### src/rtl/k_fifo2_pkg.sv
// Shared state encoding and sizing for the 2-deep FIFO controller.
package k_fifo2_pkg;

    localparam int STATE_W    = 2;
    localparam int FIFO_DEPTH = 2;

    typedef enum logic [STATE_W-1:0] {
        EMPTY = 2'b00,
        ONE   = 2'b01,
        FULL  = 2'b10
    } state_e;

    function automatic logic [1:0] state_occ(input state_e s);
        case (s)
            FULL:    return 2'(FIFO_DEPTH);
            ONE:     return 2'd1;
            default: return 2'd0;
        endcase
    endfunction

endpackage

### src/rtl/k_fifo2_ptr.sv
// 1-bit toggling RAM pointer; inc advances it, clr forces it to 0.
// Latency: new value visible after the next posedge. No backpressure.
module k_fifo2_ptr (
    input  logic clk,
    input  logic rst,
    input  logic inc,
    input  logic clr,
    output logic ptr
);

    logic ptr_q;
    logic ptr_d;

    always_comb begin
        ptr_d = ptr_q ^ inc;
        if (clr) begin
            ptr_d = 1'b0;
        end
    end

    always_ff @(posedge clk or posedge rst) begin
        if (rst) begin
            ptr_q <= 1'b0;
        end else begin
            ptr_q <= ptr_d;
        end
    end

    assign ptr = ptr_q;

endmodule

### src/rtl/k_fifo2_ctrl.sv
// 2-deep synchronous FIFO controller over an external 2-entry register RAM.
// Latency: a word pushed at edge N is readable after edge N; 1 word/cycle sustained.
// Backpressure: wr_ready drops only when FULL, independent of rd_ready. Option: K_FIFO2_STATUS_EN.
module k_fifo2_ctrl
    import k_fifo2_pkg::*;
#(
    parameter int data_size = 8
) (
    input  logic                 clk,
    input  logic                 rst,
    input  logic                 wr_valid,
    output logic                 wr_ready,
    input  logic [data_size-1:0] wr_data,
    output logic                 rd_valid,
    input  logic                 rd_ready,
    output logic [data_size-1:0] rd_data,
`ifdef K_FIFO2_STATUS_EN
    output logic [1:0]           occ,
    output logic                 hit_full,
    input  logic                 clr_stat,
`endif
    output logic                 ram_wen,
    output logic                 ram_waddr,
    output logic                 ram_raddr,
    output logic [data_size-1:0] ram_d,
    input  logic [data_size-1:0] ram_q
);

    state_e state_q;
    state_e state_d;
    logic   wptr;
    logic   rptr;
    logic   push;
    logic   pop;
    logic   ptr_clr;

    assign wr_ready = (state_q != FULL);
    assign rd_valid = (state_q != EMPTY);

    // Qualify with rst so no RAM write is issued while reset is held.
    assign push = wr_valid & wr_ready & ~rst;
    assign pop  = rd_valid & rd_ready & ~rst;

    assign ram_wen   = push;
    assign ram_waddr = wptr;
    assign ram_raddr = rptr;
    assign ram_d     = wr_data;
    assign rd_data   = ram_q;

    always_comb begin
        state_d = state_q;
        ptr_clr = 1'b0;
        case (state_q)
            EMPTY: begin
                if (push) state_d = ONE;
            end
            ONE: begin
                if (push && !pop)      state_d = FULL;
                else if (pop && !push) state_d = EMPTY;
            end
            FULL: begin
                if (pop) state_d = ONE;
            end
            default: begin
                state_d = EMPTY;
                ptr_clr = 1'b1;
            end
        endcase
    end

    always_ff @(posedge clk or posedge rst) begin
        if (rst) begin
            state_q <= EMPTY;
        end else begin
            state_q <= state_d;
        end
    end

    k_fifo2_ptr u_wptr (
        .clk (clk),
        .rst (rst),
        .inc (push),
        .clr (ptr_clr),
        .ptr (wptr)
    );

    k_fifo2_ptr u_rptr (
        .clk (clk),
        .rst (rst),
        .inc (pop),
        .clr (ptr_clr),
        .ptr (rptr)
    );

`ifdef K_FIFO2_STATUS_EN
    logic hit_full_q;
    logic hit_full_d;

    // Entering FULL on the same edge as a clear keeps the flag set.
    always_comb begin
        hit_full_d = hit_full_q;
        if (clr_stat) hit_full_d = 1'b0;
        if (state_d == FULL && state_q != FULL) hit_full_d = 1'b1;
    end

    always_ff @(posedge clk or posedge rst) begin
        if (rst) begin
            hit_full_q <= 1'b0;
        end else begin
            hit_full_q <= hit_full_d;
        end
    end

    assign occ      = state_occ(state_q);
    assign hit_full = hit_full_q;
`endif

endmodule

### config.mk
export PLATFORM = ihp-sg13g2
export DESIGN_NAME = k_fifo2_ctrl
export DESIGN_NICKNAME = d
export VERILOG_FILES = /design/src/rtl/k_fifo2_pkg.sv /design/src/rtl/k_fifo2_ptr.sv /design/src/rtl/k_fifo2_ctrl.sv
export SDC_FILE = /design/constraint.sdc
export NUM_CORES = 1
export LEC_CHECK = 0
export BUFFER_PORTS_ARGS = -buffer_cell sg13g2_buf_2
export CORE_AREA = 20 20 83 86
export DETAILED_ROUTE_END_ITERATION = 6
export DIE_AREA = 0 0 103 106
export PLACE_DENSITY = 0.47
export SLEW_MARGIN = 5
export SYNTH_ARGS = -nofsm -noshare
export SYNTH_HDL_FRONTEND = slang
export SYNTH_SLANG_ARGS = --single-unit
### constraint.sdc
create_clock -name clk -period 2.38 [get_ports clk]
set_clock_uncertainty 0.15 [all_clocks]
set_input_delay 0.476 -clock clk [delete_from_list [all_inputs] [get_ports clk]]
set_output_delay 0.476 -clock clk [all_outputs]
set_load 0.02 [all_outputs]
==> impl_metrics.py, run 1 <==
metrics = {
    "detailed_routing": {
        "avgRoutedWirePerCell_um": 23.5,
        "wl_metal4_um": 23,
        "wl_metal2_um": 401,
        "wl_metal3_um": 514,
        "postRouteAntennaNets": 0,
        "remaining_drc_errors": 0,
        "initialDrtViolationCount": 25,
        "via_per_inst": 5.65,
        "routed_wl_um": 939,
        "num_vias": 226,
        "first_pass_iters": 4,
    },
    "sta": {
        "max_freq_ghz": 0.681,
        "max_slew_margin": 0.944,
        "hold_violations": 0,
        "rsz0062_at_grt": "false",
        "period_share": 0.617,
        "fin_crit_ns": 1.47,
        "final-setup-viol-count": 0,
        "drv_fanout": 0,
        "worst_slew_pin_slew_ns": 0.141,
        "fin_setup_tns_ns": 0,
        "drv_slew": 0,
    },
    "synthesis": {
        "yosys_warnings": 1,
        "synth-seq-cells": 4,
        "synth_cell_type_count": 18,
        "syn-cell-area_um2": 553,
        "synth_top_cell_by_area": "dfrbpq_1",
        "synth_top_area_frac": 0.354,
        "ys.flop_type": "dfrbpq_1",
        "synth_sequential_area_ratio": 0.354,
        "yosys.cell_count.top_type": "buf_1",
        "netlist_top_cells_count": "buf_1, dfrbpq_1, inv_1, o21ai_1, nor2b_1",
        "synth.top_cells.by_area": "dfrbpq_1, buf_1, o21ai_1",
        "postSynthCellCount": 45,
        "syn_avg_cell_area_um2": 12.3,
        "syn_nets": 65,
    },
    "clock_tree": {
        "postCtsSetupBuffers": 0,
        "numClockSinks": 4,
        "h-tree-depth": 1,
        "ctsHoldBuffers": 0,
        "insertion_delay_ns": 0.13,
        "path_clk_slew_ns": 0.03,
        "cts_tree": "done",
        "cts_buffers": 3,
        "root_buffer": "buf_2",
        "clockBufferDepth": 2,
        "ctsResizeCount": 0,
    },
    "critical_path": {
        "worst_ep_arrival_time_ns": 0.84,
        "crit_type": "primary input to output pin",
        "crit_required_ns": 1.75,
        "endpoint_kind": "output pin",
        "crit_buf_inv": 2,
        "cp_common_cell": "buf_2",
        "critPathMaxStageDelay_ns": 0.12,
        "crit_path_max_fanout": 4,
        "path_cells": "buf_2 > nand2b_1 > nor2_1 > buf_2",
        "path_delay_family": "buffers and inverters",
        "critPathLaunchType": "primary input",
        "critPathSlowestCell": "nand2b_1",
    },
    "global_route": {
        "grt_pass1_vias": 264,
        "grt_max_degree": 9,
        "grt_pass1_wl_mm": 1.50,
        "grt.overflow.total": 0,
        "antenna_found_initial": 0,
        "grt_use_total": 0.0144,
    },
    "floorplan": {
        "coreArea_mm2": 0.00377,
        "start_util": 0.147,
        "ios": 41,
        "rows": 16,
        "tap-cell-count": 0,
        "die_w_um": 103,
        "die_area_mm2": 0.0109,
        "die-height_um": 106,
    },
    "layout": {
        "fin_cells": 40,
        "n_antenna_cell": 0,
        "layout-drive-gt1-share": 0.325,
        "fin_nets": 62,
        "fillers": 290,
        "synthToLayoutAreaGrowth_pct": -2.95,
    },
    "flow_run": {
        "cap_violations": 0,
    },
    "place": {
        "dpl.hpwl_um": 755,
        "dp_cells": 37,
        "routabilityCongestion": 0.509,
        "port_buffers": 8,
    },
    "run_status": {
        "status": "finished clean",
    },
    "pwr": {
        "cellPowerDensity_mw_per_mm2": 529,
        "design_power_total_w": 0.000284,
        "peakVddDrop_v": 0.00107,
        "leakagePower_nw": 202,
    },
    "min_path": {
        "hp-class": "flip-flop to flip-flop",
    },
}
-- through the flow --
step / hold WS [ns] / cell area (um2) / utilization / setup WS, ns
after floorplan: 0.177 / 553 / - / 1.01
after global placement: 0.161 / 510 / 0.135 / 0.912
after detailed placement: 0.153 / 510 / 0.135 / 0.903
after CTS: 0.163 / 537 / 0.142 / 0.902
after global routing: 0.210 / 537 / 0.142 / 0.840
final: 0.162 / 537 / 0.142 / 0.911
-- where the power goes --
| group | internal (W) | switching [W] |
|---|---|---|
| clock | 0.0000245 | 0.0000160 |
| combinational | 0.0000435 | 0.0000488 |
| sequential | 0.000130 | 0.0000209 |
| total | 0.000198 | 0.0000857 |
-- worst paths after layout --
check	startpoint	end	slack (ns)	cells past startpoint
hold / removal	u_wptr.ptr	u_wptr.ptr	0.16	2
max in group asynchronous	rst	u_wptr.ptr	1.55	2
setup reg to reg	state_q[1]	u_rptr.ptr	1.50	3
setup / recovery	rst	ram_wen	0.91	4
hold reg to reg	u_wptr.ptr	u_wptr.ptr	0.16	2
min in group asynchronous	rst	state_q[0]	0.50	2
-- layout by cell type, fill, tap and decap left out --
cell and instances:
nand2_1 2, nand2_2 1, o21ai_1 4, or4_1 1, a221oi_1 1, dfrbpq_1 4
buf_2 11, xor2_1 1, nand2b_1 1, nor2b_2 1, or2_1 1, xnor2_1 1
a21oi_1 1, nor2b_1 3, nor2_1 1, and3_1 1, a21o_1 1, inv_1 4
-- registers in the layout (all words and copies together) (netlist names) --
signal / count
state_q: 2
u_rptr.ptr: 1
u_wptr.ptr: 1
-- kinds of logic after synthesis --
group           after synthesis  synth area share
simple gates                 12             0.213
xor+xnor                      2            0.0525
buf+inv                      20             0.249
flops                         4             0.354
compound gates                7             0.131
-- area by class of cell --
| cell class | instances | area, um2 | share of cell area |
|---|---|---|---|
| clock buffers | 3 | 27.2 | 0.0507 |
| inverters | 4 | 21.8 | 0.0405 |
| multi-input cells | 21 | 220 | 0.409 |
| flip-flops and latches | 4 | 196 | 0.365 |
| repair buffers | 8 | 72.6 | 0.135 |
-- layer usage --
layer / track usage / share of wire / vias up
Metal5: 0 / 0 / -
Metal4: 0.00230 / 0.024 / 0
Metal3: 0.0267 / 0.55 / 8
Metal2: 0.0294 / 0.43 / 97
Metal1: - / - / 121
-- worst min-delay path, cell delays in order (launching register included) --
cell	delay (ns)
dfrbpq_1	0.20
nand2_1	0.04
o21ai_1	0.04
Power figures use the tool's default switching activity.
==> run 2, diff against run 1 <==
--- a/config.mk
+++ b/config.mk
@@ -9,7 +9,7 @@
 export CORE_AREA = 20 20 83 86
 export DETAILED_ROUTE_END_ITERATION = 6
 export DIE_AREA = 0 0 103 106
-export PLACE_DENSITY = 0.47
+export PLACE_DENSITY = 0.49
 export SLEW_MARGIN = 5
 export SYNTH_ARGS = -nofsm -noshare
 export SYNTH_HDL_FRONTEND = slang
==> constraint.sdc (replaced) <==
create_clock -name clk -period 1.3 [get_ports clk]
set_clock_uncertainty 0.15 [all_clocks]
set_input_delay 0.26 -clock clk [delete_from_list [all_inputs] [get_ports clk]]
set_output_delay 0.26 -clock clk [all_outputs]
set_load 0.02 [all_outputs]
==> run 2 against run 1 <==
  * Global-route usage increased by 0.14 points
  * Register-to-register slack got worse by 1.1 ns
  * Power increased by 83%
  * First-iteration DRC count decreased by 24%
  * Setup slack got worse by 0.75 ns
  * Sequential cell count unchanged
==> impl_metrics.py, run 2 (synthesized netlist as in run 1, its figures left out) <==
metrics = {
    "global_route": {
        "grt_pass1_wl_mm": 1.66,
        "grt_use_total": 0.0159,
        "grt_max_degree": 9,
        "antenna_found_initial": 0,
        "grt.overflow.total": 0,
        "grt_pass1_vias": 255,
    },
    "sta": {
        "worst_slew_pin_slew_ns": 0.135,
        "fin_setup_tns_ns": 0,
        "max_freq_ghz": 0.881,
        "final-setup-viol-count": 0,
        "period_share": 0.873,
        "drv_slew": 0,
        "fin_crit_ns": 1.14,
        "max_slew_margin": 0.946,
        "holdWs_ns": 0.162,
        "drv_fanout": 0,
        "hold_violations": 0,
        "rsz0062_at_grt": "false",
    },
    "critical_path": {
        "crit_type": "flip-flop to output pin",
        "crit_path_max_fanout": 8,
        "critPathLaunchType": "flip-flop",
        "endpoint_kind": "output pin",
        "crit_required_ns": 0.89,
        "worst_ep_arrival_time_ns": 0.73,
    },
    "layout": {
        "layout-drive-gt1-share": 0.325,
        "fin_nets": 62,
        "mostFrequentLayoutCells": "buf_2, inv_1, o21ai_1, dfrbpq_1, nor2b_1",
        "synthToLayoutAreaGrowth_pct": -2.95,
        "top_register": "state_q",
        "largest_reg_flops": 2,
        "layout_commonest_cell": "buf_2",
        "n_antenna_cell": 0,
    },
    "pwr": {
        "cellPowerDensity_mw_per_mm2": 971,
        "leakagePower_nw": 203,
        "peakVddDrop_v": 0.00489,
    },
    "floorplan": {
        "die-height_um": 106,
        "coreArea_mm2": 0.00377,
        "tap-cell-count": 0,
        "start_util": 0.147,
        "ios": 41,
        "rows": 16,
        "die_area_mm2": 0.0109,
        "die_w_um": 103,
    },
    "clock_tree": {
        "postCtsSetupBuffers": 0,
        "cts_buffers": 3,
        "insertion_delay_ns": 0.14,
        "clockBufferDepth": 2,
        "ctsResizeCount": 0,
        "numClockSinks": 4,
        "root_buffer": "buf_2",
        "h-tree-depth": 1,
        "cts_tree": "done",
        "ctsHoldBuffers": 0,
        "path_clk_slew_ns": 0.03,
    },
    "detailed_routing": {
        "num_vias": 240,
        "remaining_drc_errors": 0,
        "postRouteAntennaNets": 0,
        "via_per_inst": 6.00,
        "avgRoutedWirePerCell_um": 25.0,
        "first_pass_iters": 4,
        "initialDrtViolationCount": 19,
        "routed_wl_um": 999,
    },
    "place": {
        "port_buffers": 8,
        "dpl.hpwl_um": 825,
        "routabilityCongestion": 0.491,
    },
    "flow_run": {
        "cap_violations": 0,
    },
    "run_status": {
        "status": "finished clean",
    },
    "min_path": {
        "hp-class": "flip-flop to flip-flop",
    },
}
## run 2: cell counts in the layout (fill, tap and decap cells not counted)
Identical to the previous run, type by type.
## run 2: report_power, final
part           internal, W  switching (W)
Sequential        0.000239      0.0000362
Clock            0.0000450      0.0000321
Combinational    0.0000797      0.0000894
Total             0.000363       0.000158
## run 2: through the flow
stage               utilization  power [W]  cells  worst slack, ns  area (um2)
floorplan                     -   0.000407     45            0.365         553
global placement          0.135   0.000451     37            0.265         510
detailed placement        0.135   0.000451     37            0.255         510
CTS                       0.142   0.000531     40            0.146         537
global route              0.142   0.000567     40           0.0993         537
finish                    0.142   0.000521     40            0.165         537
## run 2: path summary, 6_finish.rpt
kind / startpoint / end / slack, ns / depth (start not counted)
worst max-delay path: state_q[1] / wr_ready / 0.16 / 3
worst min-delay path: u_wptr.ptr / u_wptr.ptr / 0.16 / 2
worst max register to register: state_q[1] / u_rptr.ptr / 0.45 / 3
worst min register to register: u_wptr.ptr / u_wptr.ptr / 0.16 / 2
max in group asynchronous: rst / u_wptr.ptr / 0.68 / 2
min in group asynchronous: rst / state_q[0] / 0.29 / 2
## run 2: cell type report
class	instances	area (um2)
inverters	4	21.8
clock buffers	3	27.2
multi-input cells	21	220
repair buffers	8	72.6
fillers	284	3240
flip-flops and latches	4	196
## run 2: layer usage
| layer | track usage | vias to the layer above | routed length [um] |
|---|---|---|---|
| Metal1 | - | 122 | - |
| Metal2 | 0.0280 | 112 | 378 |
| Metal3 | 0.0342 | 6 | 612 |
| Metal4 | 0 | 0 | 8 |
| Metal5 | 0 | - | 0 |
## run 2: critical path, stage by stage (launching register included)
cell and delay [ns]:
dfrbpq_1 0.25, nor2b_1 0.17, inv_1 0.07, buf_2 0.10
==> run 3, diff against run 2 <==
--- a/config.mk
+++ b/config.mk
@@ -5,11 +5,13 @@
 export SDC_FILE = /design/constraint.sdc
 export NUM_CORES = 1
 export LEC_CHECK = 0
+export ABC_AREA = 1
 export BUFFER_PORTS_ARGS = -buffer_cell sg13g2_buf_2
 export CORE_AREA = 20 20 83 86
+export CTS_CLUSTER_SIZE = 5
 export DETAILED_ROUTE_END_ITERATION = 6
 export DIE_AREA = 0 0 103 106
-export PLACE_DENSITY = 0.49
+export PLACE_DENSITY = 0.5
 export SLEW_MARGIN = 5
 export SYNTH_ARGS = -nofsm -noshare
 export SYNTH_HDL_FRONTEND = slang
==> run 3 against run 2 <==
  * First-iteration DRC count shrank 11%
  * Core utilization grew 1.4 points
  * Maximum frequency shrank 1.8%
  * Power grew 23%
  * Via count grew 6.7%
  * Sequential share of layout area shrank 3.4 points
  * Global-route usage shrank 0.26 points
  * Sequential power grew 4%
  * Critical endpoint is now ram_wen
==> impl_metrics.py, run 3 <==
metrics = {
    "run_status": {
        "status": "finished clean",
    },
    "synthesis": {
        "synth_cell_type_count": 14,
        "syn-cell-area_um2": 601,
        "syn_nets": 74,
        "yosys.cell_count.top_type": "buf_1",
        "synth_sequential_area_ratio": 0.326,
        "yosys_warnings": 1,
        "postSynthCellCount": 54,
        "ys.flop_type": "dfrbpq_1",
        "syn_avg_cell_area_um2": 11.1,
        "synth-seq-cells": 4,
        "synth.top_cells.by_area": "dfrbpq_1, buf_1, nand2_2",
        "netlist_top_cells_count": "buf_1, inv_1, nand2_1, nand2_2, dfrbpq_1",
        "synth_top_area_frac": 0.326,
        "synth_top_cell_by_area": "dfrbpq_1",
    },
    "global_route": {
        "grt_pass1_vias": 269,
        "grt.overflow.total": 0,
        "grt_max_degree": 6,
        "grt_pass1_wl_mm": 1.43,
        "antenna_found_initial": 0,
        "grt_use_total": 0.0133,
    },
    "flow_run": {
        "cap_violations": 0,
    },
    "sta": {
        "holdWs_ns": 0.173,
        "max_freq_ghz": 0.865,
        "hold_violations": 0,
        "final-setup-viol-count": 0,
        "rsz0062_at_grt": "false",
        "max_slew_margin": 0.928,
        "drv_fanout": 0,
        "period_share": 0.889,
        "fin_setup_tns_ns": 0,
        "worst_slew_pin_slew_ns": 0.180,
        "fin_crit_ns": 1.16,
        "drv_slew": 0,
    },
    "clock_tree": {
        "ctsResizeCount": 0,
        "insertion_delay_ns": 0.13,
        "h-tree-depth": 1,
        "ctsHoldBuffers": 0,
        "numClockSinks": 4,
        "clockBufferDepth": 2,
        "postCtsSetupBuffers": 0,
        "cts_buffers": 3,
        "cts_tree": "done",
        "root_buffer": "buf_2",
        "path_clk_slew_ns": 0.03,
    },
    "critical_path": {
        "critPathLaunchType": "flip-flop",
        "crit_path_max_fanout": 5,
        "worst_ep_arrival_time_ns": 0.75,
        "crit_type": "flip-flop to output pin",
        "crit_required_ns": 0.89,
        "endpoint_kind": "output pin",
    },
    "floorplan": {
        "rows": 16,
        "die_area_mm2": 0.0109,
        "tap-cell-count": 0,
        "coreArea_mm2": 0.00377,
        "ios": 41,
        "start_util": 0.159,
        "die_w_um": 103,
        "die-height_um": 106,
    },
    "layout": {
        "layout-drive-gt1-share": 0.400,
        "synthToLayoutAreaGrowth_pct": -1.51,
        "fin_cells": 50,
        "largest_reg_flops": 2,
        "layout_commonest_cell": "buf_2",
        "top_register": "state_q",
        "fin_util": 0.157,
        "fin_nets": 72,
        "mostFrequentLayoutCells": "buf_2, inv_1, nand2_2, nand2_1, dfrbpq_1",
        "n_antenna_cell": 0,
    },
    "pwr": {
        "leakagePower_nw": 200,
        "peakVddDrop_v": 0.00541,
        "design_power_total_w": 0.000642,
        "cellPowerDensity_mw_per_mm2": 1090,
    },
    "detailed_routing": {
        "via_per_inst": 5.12,
        "first_pass_iters": 4,
        "postRouteAntennaNets": 0,
        "num_vias": 256,
        "remaining_drc_errors": 0,
        "initialDrtViolationCount": 17,
        "avgRoutedWirePerCell_um": 18.3,
        "routed_wl_um": 914,
    },
    "min_path": {
        "hp-class": "flip-flop to flip-flop",
    },
    "place": {
        "dp_cells": 47,
        "dpl.hpwl_um": 783,
        "port_buffers": 8,
        "routabilityCongestion": 0.519,
    },
}
## run 3: cell count changes after synthesis, sizes merged, moves of 2 or more
cell and change:
o21ai -3, nor3 +3, nor2b -2, nor2 +3
nand2 +9, nand3 +3, inv +4
## run 3: worst paths after layout
| check | start | to | slack (ns) | cells past startpoint |
|---|---|---|---|---|
| worst max register to register | state_q[0] | state_q[0] | 0.25 | 9 |
| min in group asynchronous | rst | u_wptr.ptr | 0.34 | 3 |
| max in group asynchronous | rst | state_q[1] | 0.64 | 3 |
| worst min-delay path | u_rptr.ptr | u_rptr.ptr | 0.17 | 2 |
| worst min register to register | u_rptr.ptr | u_rptr.ptr | 0.17 | 2 |
| worst max-delay path | state_q[1] | ram_wen | 0.14 | 4 |
## run 3: logic make-up (layout without fill, tap and decap cells)
family	after synthesis	after routing	share of synthesized area
AOI/OAI and AO/OA	1	1	0.0151
buffers and inverters	24	20	0.275
DFF	4	4	0.326
and+or+nand+nor	25	25	0.384
## run 3: layout make-up
class                   count  area (um2)
fillers                   288        3180
multi-input cells          26         240
flip-flops and latches      4         196
repair buffers              9        79.8
inverters                   8        49.0
clock buffers               3        27.2
## run 3: power by group
part	switching, W	internal [W]
Sequential	0.0000330	0.000252
Clock	0.0000281	0.0000449
Combinational	0.000165	0.000119
## run 3: metal layers
metal   track usage  wire [um]
Metal2       0.0244        370
Metal3       0.0273        540
Metal4     0.000920          3
Metal5            0          0
## run 3: stage by stage
step / setup WS (ns) / area, um2
after floorplan: 0.212 / 601
after global placement: 0.189 / 564
after detailed placement: 0.186 / 564
after CTS: 0.135 / 591
after global routing: 0.0835 / 591
final: 0.144 / 591
## run 3: critical path, stage by stage, from the launching register on
cell      delay, ns
dfrbpq_1       0.21
inv_4          0.04
nor2_2         0.05
nor3_2         0.16
buf_2          0.15
